$ cat src/rtl/jk_pkg.sv
// JK flip-flop command vocabulary shared by the counter and its cells.
// A command names the intended transition of one state bit; the helper
// functions translate it to the physical J/K pin pair.
package jk_pkg;

  // Two-bit command; the encoding deliberately equals {j,k}.
  typedef enum logic [1:0] {
    HOLD   = 2'b00,
    RESET  = 2'b01,
    SET    = 2'b10,
    TOGGLE = 2'b11
  } jk_cmd_t;

  // Map a command to the {j,k} pin pair driven into a jk_cell.
  function automatic logic [1:0] jk_cmd_to_jk(input jk_cmd_t cmd);
    logic [1:0] jk_bits;
    case (cmd)
      HOLD:    jk_bits = 2'b00;
      RESET:   jk_bits = 2'b01;
      SET:     jk_bits = 2'b10;
      TOGGLE:  jk_bits = 2'b11;
      default: jk_bits = 2'b00;
    endcase
    return jk_bits;
  endfunction

  // Command that forces a bit to a known value regardless of its present state.
  function automatic jk_cmd_t jk_cmd_force(input logic bit_value);
    jk_cmd_t cmd;
    if (bit_value) begin
      cmd = SET;
    end else begin
      cmd = RESET;
    end
    return cmd;
  endfunction

endpackage

$ cat src/rtl/jk_cell.sv
// Single JK flip-flop holding one counter state bit.
// Asynchronous active-low reset clears the bit to 0.
module jk_cell
  import jk_pkg::*;
(
  input  logic clk,
  input  logic RESET_N,
  input  logic j,
  input  logic k,
  output logic q
);

  // JK transition table: hold, reset, set, toggle.
  always_ff @(posedge clk or negedge RESET_N) begin
    if (!RESET_N) begin
      q <= 1'b0;
    end else begin
      case ({j, k})
        2'b00:   q <= q;
        2'b01:   q <= 1'b0;
        2'b10:   q <= 1'b1;
        2'b11:   q <= ~q;
        default: q <= q;
      endcase
    end
  end

endmodule

$ cat src/rtl/jk_sync_counter.sv
// Synchronous modulo-N up/down counter built from JK flip-flops.
// The state lives only in the jk_cell instances; this module decides, per
// bit, which JK command produces the next count, and registers the wrap
// pulse. Priority per cycle is clr > load > en > hold.
module jk_sync_counter
  import jk_pkg::*;
#(
  parameter int WIDTH   = 4,
  parameter int MODULUS = 10
) (
  input  logic             clk,
  input  logic             RESET_N,
  input  logic             en,
  input  logic             up,
  input  logic             load,
  input  logic             clr,
  input  logic [WIDTH-1:0] d,
  output logic [WIDTH-1:0] q,
  output logic             tc,
  output logic             wrap
);

  // Highest legal count, and the modulus widened so 2**WIDTH fits.
  localparam logic [WIDTH-1:0] MAX_Q   = WIDTH'(MODULUS - 1);
  localparam logic [WIDTH:0]   MOD_EXT = (WIDTH + 1)'(MODULUS);

  jk_cmd_t          cmd_s [WIDTH];
  logic [WIDTH-1:0] j_s;
  logic [WIDTH-1:0] k_s;
  logic [WIDTH-1:0] load_target_s;
  logic             wrap_next_s;
  logic             wrap_r;

  // Clamp an out-of-range load value to the top legal count.
  always_comb begin
    load_target_s = MAX_Q;
    if ({1'b0, d} < MOD_EXT) begin
      load_target_s = d;
    end else begin
      load_target_s = MAX_Q;
    end
  end

  // Per-bit JK command selection and wrap detection.
  always_comb begin
    logic ripple;
    ripple      = 1'b1;
    wrap_next_s = 1'b0;
    for (int i = 0; i < WIDTH; i++) begin
      cmd_s[i] = HOLD;
    end

    if (clr) begin
      for (int i = 0; i < WIDTH; i++) begin
        cmd_s[i] = RESET;
      end
    end else if (load) begin
      for (int i = 0; i < WIDTH; i++) begin
        cmd_s[i] = jk_cmd_force(load_target_s[i]);
      end
    end else if (en) begin
      if (up) begin
        if (q >= MAX_Q) begin
          // Top of range (or an illegal value above it): return to zero.
          // Only bits that are currently 1 need a RESET.
          for (int i = 0; i < WIDTH; i++) begin
            if (q[i]) begin
              cmd_s[i] = RESET;
            end else begin
              cmd_s[i] = HOLD;
            end
          end
          wrap_next_s = 1'b1;
        end else begin
          // Binary increment: a bit toggles when every lower bit is 1.
          for (int i = 0; i < WIDTH; i++) begin
            if (ripple) begin
              cmd_s[i] = TOGGLE;
            end else begin
              cmd_s[i] = HOLD;
            end
            ripple = ripple & q[i];
          end
        end
      end else begin
        if (q == {WIDTH{1'b0}}) begin
          // Underflow from zero wraps to the top count.
          for (int i = 0; i < WIDTH; i++) begin
            cmd_s[i] = jk_cmd_force(MAX_Q[i]);
          end
          wrap_next_s = 1'b1;
        end else if (q > MAX_Q) begin
          // Illegal value: recover to the top count without flagging a wrap.
          for (int i = 0; i < WIDTH; i++) begin
            cmd_s[i] = jk_cmd_force(MAX_Q[i]);
          end
        end else begin
          // Binary decrement: a bit toggles when every lower bit is 0.
          for (int i = 0; i < WIDTH; i++) begin
            if (ripple) begin
              cmd_s[i] = TOGGLE;
            end else begin
              cmd_s[i] = HOLD;
            end
            ripple = ripple & ~q[i];
          end
        end
      end
    end else begin
      for (int i = 0; i < WIDTH; i++) begin
        cmd_s[i] = HOLD;
      end
    end
  end

  // Translate the per-bit commands into J/K pin levels.
  always_comb begin
    logic [1:0] jk_bits;
    j_s = {WIDTH{1'b0}};
    k_s = {WIDTH{1'b0}};
    for (int i = 0; i < WIDTH; i++) begin
      jk_bits = jk_cmd_to_jk(cmd_s[i]);
      j_s[i]  = jk_bits[1];
      k_s[i]  = jk_bits[0];
    end
  end

  // One JK flip-flop per state bit.
  for (genvar gi = 0; gi < WIDTH; gi++) begin : g_cell
    jk_cell u_cell (
      .clk     (clk),
      .RESET_N (RESET_N),
      .j       (j_s[gi]),
      .k       (k_s[gi]),
      .q       (q[gi])
    );
  end

  // Wrap pulse: high for the cycle following each wrapping edge.
  always_ff @(posedge clk or negedge RESET_N) begin
    if (!RESET_N) begin
      wrap_r <= 1'b0;
    end else begin
      wrap_r <= wrap_next_s;
    end
  end

  assign wrap = wrap_r;

  // Terminal count looks only at the count direction, never at load/clr.
  assign tc = en & (up ? (q == MAX_Q) : (q == {WIDTH{1'b0}}));

endmodule

$ cat config.mk
export PLATFORM = asap7
export DESIGN_NAME = jk_sync_counter
export DESIGN_NICKNAME = d
export VERILOG_FILES = /design/src/rtl/jk_pkg.sv /design/src/rtl/jk_cell.sv /design/src/rtl/jk_sync_counter.sv
export SDC_FILE = /design/constraint.sdc
export NUM_CORES = 1
export LEC_CHECK = 0
export ABC_AREA = 1
export BUFFER_PORTS_ARGS = -buffer_cell BUFx2_ASAP7_75t_R
export CORE_MARGIN = 1
export CORE_UTILIZATION = 54
export CORNER = BC
export CTS_CLUSTER_DIAMETER = 40
export DETAILED_ROUTE_END_ITERATION = 10
export PLACE_DENSITY = 0.82
export SYNTH_ARGS = -nofsm -noshare
export SYNTH_HDL_FRONTEND = slang
export SYNTH_SLANG_ARGS = --single-unit
$ cat constraint.sdc
# times in ps, capacitances in fF
create_clock -name clk -period 179 [get_ports clk]
set_input_delay 8.95 -clock clk [delete_from_list [all_inputs] [get_ports clk]]
set_output_delay 8.95 -clock clk [all_outputs]
set_load 1 [all_outputs]
Word level (Yosys, flattened, before mapping)
Index checks and enable logic that the tools add are counted.

storage, ports and cells
  memory bits (read-only) = 0
  latch bits = 0
  bits in writable memories = 0
  memories = 0
  logic and storage cells = 88
  flip-flop bits (word level) = 5
  output and inout port bits = 6

cells by class
  $mul = 0
  bitwise logic cells = 9
  shifts and indexed selects = 0
  magnitude comparators = 3
  divide/modulo/power cells = 0
  reduce and logical (&&, ||, !) cells = 9
  $add $sub $neg = 0
  muxes and demuxes = 37
  equality and inequality tests = 25

operators with widths
  kind                  number
  $mux W8               5
  $eq A2 B2 Y1 const B  16
  $pmux W2 S4           4
  $mux W2               10
  $eq A2 B1 Y1 const B  8
  $logic_not A2 Y1      8
  $mux W7               2
  $pmux W1 S3           4
  $mux W1               11
  $and A1 B1 Y1         5
  $eq A4 B4 Y1 const B  1
  $ge A4 B4 Y1 const B  1
  $gt A4 B4 Y1 const B  1
  $logic_not A4 Y1      1
  $lt A4 B4 Y1 const B  1
  $mux W4               1
  $not A1 Y1            4

Logic depth before layout (Yosys ltp)
Gate-level depths: netlist of run 1.

  word-level depth = 14
  mapped depth = 8
  depth with buffers taken out = 7

By module
From an unflattened synthesis of run 1, not the netlist that was laid out.

second synthesis, totals
  cell total of the unflattened synthesis = 94
  area, all modules = 10.221 µm²

modules (own cells, without submodules)
  module           area an instance (µm²)  cells an instance  instances  seq. area each (µm²)
  jk_sync_counter  7.305                   74                 1          0.379
  jk_cell          0.729                   5                  4          0.379

Worst setup path after synthesis of run 1
OpenSTA, ideal clock, no wires.

  path type = reg2reg
  start = reg g_cell[3].u_cell.q
  end = reg g_cell[2].u_cell.q
  cell stages (with the launch flop) = 9
  period minus slack after synthesis = 140.8 ps
  slack = 38.2 ps
  data arrival time = 126.0 ps
  library setup time = 14.9 ps
  cells stage by stage = DFFASRHQNx1 BUFx6f INVx5 NOR3x1 NOR2x1 NAND2x1 AOI21x1 NAND2x1 NAND2x2

on the way
  word-level cells in the longest chain between the ends = 11
  elaborated cells on any way between the ends = 20
  those cells by class = 2 x order compare; 6 x eq/ne; 9 x mux; 3 x reduce/logical

RTL lines
  item                                          line                   source
  from (decl)                                   jk_cell.sv:10          output logic q
  from (signal assigned)                        jk_cell.sv:19          2'b00: q <= q;
  from (signal assigned)                        jk_cell.sv:22          2'b11: q <= ~q;
  from (signal assigned)                        jk_cell.sv:23          default: q <= q;
  $gt A4 B4 Y1                                  jk_sync_counter.sv:92  end else if (q > MAX_Q) begin
  $mux W7                                       jk_sync_counter.sv:92
  $mux W7                                       jk_sync_counter.sv:86  if (q == {WIDTH{1'b0}}) begin
  $mux W8 (*)                                   jk_sync_counter.sv:62  if (up) begin
  $mux W8 (*)                                   jk_sync_counter.sv:61  end else if (en) begin
  $mux W8 (*)                                   jk_sync_counter.sv:57  end else if (load) begin
  $mux W8 (*)                                   jk_sync_counter.sv:53  if (clr) begin
  $eq A2 B2 Y1, or another cell as far along    jk_pkg.sv:17           case (cmd)
  $pmux W2 S4 (*)                               jk_pkg.sv:17
  $eq A2 B1 Y1 or $eq A2 B2 Y1 (tied branches)  jk_cell.sv:18          case ({j, k})
  $pmux W1 S3                                   jk_cell.sv:18
  to (signal assigned)                          jk_cell.sv:19
  to (signal assigned)                          jk_cell.sv:22
  to (signal assigned)                          jk_cell.sv:23
  to (decl)                                     jk_cell.sv:10

Every way passes the cells marked *; elsewhere a longest branch is shown, timed or not.
A chain may end at the register's enable or synchronous reset.

Worst setup path after layout of run 1
  start = reg g_cell[1].u_cell.q
  end = out tc

on the way
  word-level cells in the longest chain between the ends = 3
  elaborated cells on any way between the ends = 4
  those cells by class = 1 x eq/ne; 1 x mux; 1 x bitwise; 1 x reduce/logical

RTL lines
  item                                              line                    source
  from (decl)                                       jk_cell.sv:10
  from (signal assigned)                            jk_cell.sv:19
  from (signal assigned)                            jk_cell.sv:22
  from (signal assigned)                            jk_cell.sv:23
  $eq A4 B4 Y1 or $logic_not A4 Y1 (tied branches)  jk_sync_counter.sv:151  assign tc = en & (up ? (q == MAX_Q) : (q == {WIDTH{1'b0}}));
  $mux W1 (*)                                       jk_sync_counter.sv:151
  $and A1 B1 Y1 (*)                                 jk_sync_counter.sv:151
  to (decl)                                         jk_sync_counter.sv:19   output logic tc,

Marks and branches as above.

==> results of run 1 <==
tightest hold or removal path, delay by kind of cell:
kind	cells	cell delay (ps)
buffers and inverters	1	11
AND/OR/NAND/NOR	2	17
AO/OA/AOI/OAI	1	7
timing repair:
item	CTS	global route
pin swaps	0	1
setup endpoints to repair	1	1
endpoints found under the hold margin	5	0
setup buffers	1	2
hold buffers	3	0
cells by family after synthesis:
logic type,synth area share
simple gates,0.3371
compound gates,0.2976
buf+inv,0.1777
flops,0.1834
other cells,0.004231
registers in the layout, indices dropped and copies added (netlist names):
signal,flops
wrap,1
g_cell.u_cell.q,4
power by group through the flow:
stage | sequential [µW] | combinational [µW] | clock [µW]
3_5_place_dp | 36.3 | 77.2 | 0
6_report | 34.8 | 84.8 | 47.7
4_1_cts | 34.7 | 80.7 | 48.0
2_1_floorplan | 33.5 | 72.4 | 0
3_3_place_gp | 36.2 | 76.7 | 0
5_1_grt | 34.9 | 88.4 | 49.6
routing by layer:
layer | vias to the layer above | share of wire | GRT usage
M7 | - | 0 | 0
M5 | 0 | 0.027 | 0.03337
M4 | 9 | 0.069 | 0.01122
M6 | 0 | 0 | 0
M3 | 43 | 0.53 | 0.1241
M2 | 429 | 0.36 | 0.1308
M1 | 324 | - | -
cell type report:
type	instances	area, µm²
multi-input combinational	62	6.561
fill	102	5.059
sequential	5	1.895
timing repair buffer	24	1.837
tap	30	0.8748
inverter	14	0.7582
clock buffer	4	0.2916
tie	5	0.2187
synthesized netlist by cell type, drive strengths merged:
library cell  number
AND2               1
AND3               3
AND5               1
AO21               1
AOI21             15
BUF               10
DFFASRHQN          5
INV               14
NAND2             15
NAND3              1
NOR2              11
NOR3               1
OA21               3
OAI21              8
OR2                1
OR3                1
TIEHI              1
through the flow:
stage / util / instances
floorplan: - / 96
global placement: 0.6667 / 134
detailed placement: 0.6667 / 134
CTS: 0.7008 / 142
global route: 0.7108 / 144
finish: 0.7108 / 144
worst max-delay path by stage:
stage                                                end  slack [ps]
after floorplan           g_cell[2].u_cell.q$_DFFE_PN0N_          38
after global placement    g_cell[2].u_cell.q$_DFFE_PN0N_          18
after detailed placement  g_cell[2].u_cell.q$_DFFE_PN0N_          18
after CTS                                             tc           2
after global routing                                  tc           1
final                                                 tc           6
==> summary.txt, run 1 <==
Post-Syn Area: 10.34 µm²
CTS Buffer Depth: 2
Nets: 125
R2R Setup Slk: 16 ps
Hold WS: 5.970 ps
Diode count: 0
Worst path top cell family by delay: buffers and inverters
Cell Chain, Critical Path: BUFx3 > NAND3x2 > INVx1 > AND3x1 > OA21x2 > BUFx2
Slew Limit Headroom: 0.8407
Synth area leader: DFFASRHQNx1
PwrDens: 13450 mW/mm²
Remaining Overflow, GRT: 0
Post-DP HPWL: 159 µm
Design area: 12.44 µm²
Crit path depth: 6
Initial DRC count: 20
Clock share of power: 0.285
Worst path buffer plus inverter count: 3
Core ar.: 17.50 µm²
H-tree levels: 1
Synth Instances: 92
Skew final: 1.442 ps
Routed via count: 805
Chip height: 6.375 µm
Share of the synthesized area in the top cell type: 0.1834
Via density: 5.590
Die ar.: 40.64 µm²
Switch Pwr: 73.44 µW
Synth-to-Final Area Change: 20.31%
Fmax: 5779 MHz
Reg-to-reg startpoint: g_cell[2].u_cell.q$_DFFE_PN0N_
Period minus WS final: 173.0 ps
Wirelength per Cell: 1.306 µm
Mean Syn Cell Area: 0.1124 µm²
Final Power: 167.2 µW
TritonCTS buffer count: 3
Arrival time at the worst endpoint: 164 ps
Vias in the first global route: 788
Place WS: 17.75 ps
Clk Latency, worst-skew pair: 27 ps
Reg2Reg Depth: 7
Final slew viol count: 0
Worst setup EP type: primary output
M2 wire length: 68 µm
Final hold vios: 0
Int Power: 93.79 µW
Flop and latch count out of synthesis: 5
Worst-path clk slew: 10 ps
Crit Path Class: reg -> out
TNS Setup: 0 ps
Sink Count: 5
CTS tree: built
DRC: 0
Post-DRT Antenna Nets: 0
M3 wire length: 99 µm
Worst hold path class: in -> reg
Worst slew pin tran: 50.99 ps
RD Place Congestion: 0.5048
Reg power frac: 0.208
Tcrit/Tclk final: 0.9667
WHS Path Cells: 4
Slowest Stage Delay on Critical Path: 38 ps
Static Leakage: 0.006386 µW
Ranking of synthesized cells by area: DFFASRHQNx1 (18%), AOI21x1 (17%), NAND2x1 (11%)
Most common cell after layout, fill and taps aside: BUFx2
Synth cell types: 24
Final worst-path setup slack: 5.965 ps
Most frequent cells in the layout: BUFx2 (22), AOI21x1 (15), NAND2x1 (13), NOR2x1 (11)
Worst vdd ir: 0.004238 V
Comb pwr share: 0.507
Sequential fraction of the synthesis area: 0.1834
DRT Wirelength: 188 µm
Critical path peak fanout: 8
WHS Endpoint: g_cell[2].u_cell.q$_DFFE_PN0N_
First-pass GRT wire length: 318 µm
Critical Path RT: 170 ps
Post_cts resized: 0
RSZ-0062 raised after global routing: false
Yosys Warn Count: 1
R2R Path End: g_cell[1].u_cell.q$_DFFE_PN0N_
MaxCap Viol Count: 0
Placed Area: 11.66 µm²
Sw frac: 0.4391
Core Rows: 15
Startpoint types: flop
Status: completed
M4 routed WL: 13 µm
Top Ports: 16
GRT Overall Usage: 0.06132
Setup-failing EPs final: 0
Die width: 6.375 µm
Slowest-stage cell, CP: DFFASRHQNx1
DR pass1 iterations: 2
Worst Setup SP: g_cell[1].u_cell.q$_DFFE_PN0N_
Hold Path Origin: d[2]
Share of cells above drive strength 1: 0.3684
Pin count of the biggest net entering global routing: 12
IO Port Bufs: 15
Root Buffer: BUFx2
Initial Util: 0.5908
(Power assumes the default switching activity.)
==> run 2, diff against run 1 <==
SETUP_SLACK_MARGIN = 40.0   (was default)
==> summary.txt, run 2 (synthesized netlist as in run 1, its figures left out) <==
Status: completed (unchanged)
Slowest Stage Delay on Critical Path: 55 ps (was 38 ps)
Fmax: 5992 MHz (was 5779 MHz)
TNS Setup: 0 ps (unchanged)
First-pass GRT wire length: 331 µm (was 318 µm)
Top Ports: 16 (unchanged)
Die width: 6.375 µm (unchanged)
Post-DP HPWL: 157.9 µm (was 159 µm)
Slowest-stage cell, CP: DFFASRHQNx1 (unchanged)
Dpl cells: 135 (was 134)
Core Rows: 15 (unchanged)
Cell Chain, Critical Path: BUFx3 > AND3x1 > OA21x2 > BUFx3 (was BUFx3 > NAND3x2 > INVx1 > AND3x1 > OA21x2 > BUFx2)
Most frequent cells in the layout: BUFx2 (20), BUFx3 (18), AOI21x1 (15), NAND2x1 (13), NOR2x1 (11) (was BUFx2 (22), AOI21x1 (15), NAND2x1 (13), NOR2x1 (11))
GRT Overall Usage: 0.06310 (was 0.06132)
Post-DRT Antenna Nets: 0 (unchanged)
Core ar.: 17.50 µm² (unchanged)
Setup-failing EPs final: 0 (unchanged)
Most common cell after layout, fill and taps aside: BUFx2 (unchanged)
Pin count of the biggest net entering global routing: 12 (unchanged)
Initial DRC count: 1 (was 20)
Arrival time at the worst endpoint: 158 ps (was 164 ps)
Final hold vios: 0 (unchanged)
MaxCap Viol Count: 0 (unchanged)
Synth-to-Final Area Change: 42.74% (was 20.31%)
Worst hold path class: in -> reg (unchanged)
Tcrit/Tclk final: 0.9323 (was 0.9667)
Startpoint types: flop (unchanged)
PwrDens: 13550 mW/mm² (was 13450 mW/mm²)
Worst setup EP type: primary output (unchanged)
Critical Path RT: 170 ps (about the same)
DR pass1 iterations: 2 (unchanged)
Routed via count: 918 (was 805)
Final slew viol count: 0 (unchanged)
Clk Latency, worst-skew pair: 28 ps (was 27 ps)
Crit Path Class: reg -> out (unchanged)
Worst vdd ir: 0.004086 V (was 0.004238 V)
Worst-path clk slew: 11 ps (was 10 ps)
Via density: 5.702 (was 5.590)
Diode count: 0 (unchanged)
Chip height: 6.375 µm (unchanged)
Hold WS: 6.047 ps (was 5.970 ps)
Largest register by flop count: g_cell.u_cell.q (unchanged)
IO Port Bufs: 15 (unchanged)
DRT Wirelength: 250 µm (was 188 µm)
Die ar.: 40.64 µm² (unchanged)
CTS Buffer Depth: 2 (unchanged)
Root Buffer: BUFx2 (unchanged)
Share of cells above drive strength 1: 0.4809 (was 0.3684)
H-tree levels: 1 (unchanged)
Slew Limit Headroom: 0.8695 (was 0.8407)
TritonCTS buffer count: 3 (unchanged)
Max FFs per register: 4 (unchanged)
CP dominant cell by count: BUFx3
Wirelength per Cell: 1.553 µm (was 1.306 µm)
Remaining Overflow, GRT: 0 (unchanged)
Post-route insts no fill: 161 (was 144)
Nets: 142 (was 125)
RD Place Congestion: 0.5019 (was 0.5048)
DRC: 0 (unchanged)
Skew final: 2.299 ps (was 1.442 ps)
Static Leakage: 0.009040 µW (was 0.006386 µW)
Initial Util: 0.5908 (unchanged)
Worst slew pin tran: 41.76 ps (was 50.99 ps)
RSZ-0062 raised after global routing: true (was false)
Period minus WS final: 166.9 ps (was 173.0 ps)
R2R Setup Slk: 16 ps (about the same)
CTS tree: built (unchanged)
Sink Count: 5 (unchanged)
Critical path peak fanout: 3 (was 8)
Vias in the first global route: 814 (was 788)
## run 2: layout make-up
class | count | area (µm²)
Fill cell | 84 | 2.741
Inverter | 14 | 0.8456
Timing Repair Buffer | 41 | 3.762
Tap cell | 30 | 0.8748
Multi-Input combinational cell | 62 | 6.867
Sequential cell | 5 | 1.895
Clock buffer | 4 | 0.2916
Tie cell | 5 | 0.2187
## run 2: repair_timing
item                                   4_1_cts  5_1_grt
gates resized for setup                      9       11
setup endpoints to repair                    7        8
pin swaps                                    7       11
setup buffers                                9       10
hold buffers                                 2        1
endpoints found under the hold margin        5        3
## run 2: per-layer routing
metal  track usage  wire [µm]  share of wire
M4         0.01224         23          0.092
M6               0          0              0
M5         0.03233         10          0.040
M7               0          0              0
M2          0.1280         79           0.32
M3          0.1342        137           0.55
## run 2: through the flow
stage	setup slack [ps]	area [µm²]	util	total power (µW)
4_1_cts	12.10	13.38	0.7650	176.8
3_5_place_dp	27.08	11.88	0.6792	115.4
3_3_place_gp	29.77	11.88	0.6792	114.6
2_1_floorplan	40.08	10.67	-	107.5
5_1_grt	9.715	14.76	0.8433	205.5
6_report	12.11	14.76	0.8433	199.9
## run 2: worst max-delay path: cells and delay by family, from the launching register on
family                 cells  cell delay (ps)
AOI/OAI and AO/OA          1               18
and+or+nand+nor            1               21
buffers and inverters      2               34
DFF                        1               55
## run 2: report_power, final
part	switching (µW)	internal, µW
sequential	3.18	31.6
combinational	61.7	53.8
clock	20.4	29.3
## run 2: path summary, 6_finish.rpt
check / startpoint / end / depth (start not counted)
min: en / g_cell[1].u_cell.q$_DFFE_PN0N_ / 4
min reg2reg: g_cell[0].u_cell.q$_DFFE_PN0N_ / g_cell[0].u_cell.q$_DFFE_PN0N_ / 4
min in group asynchronous: RESET_N / g_cell[3].u_cell.q$_DFFE_PN0N_ / 4
max reg2reg: g_cell[3].u_cell.q$_DFFE_PN0N_ / g_cell[1].u_cell.q$_DFFE_PN0N_ / 8
max in group asynchronous: RESET_N / g_cell[1].u_cell.q$_DFFE_PN0N_ / 4
max: g_cell[3].u_cell.q$_DFFE_PN0N_ / tc / 4
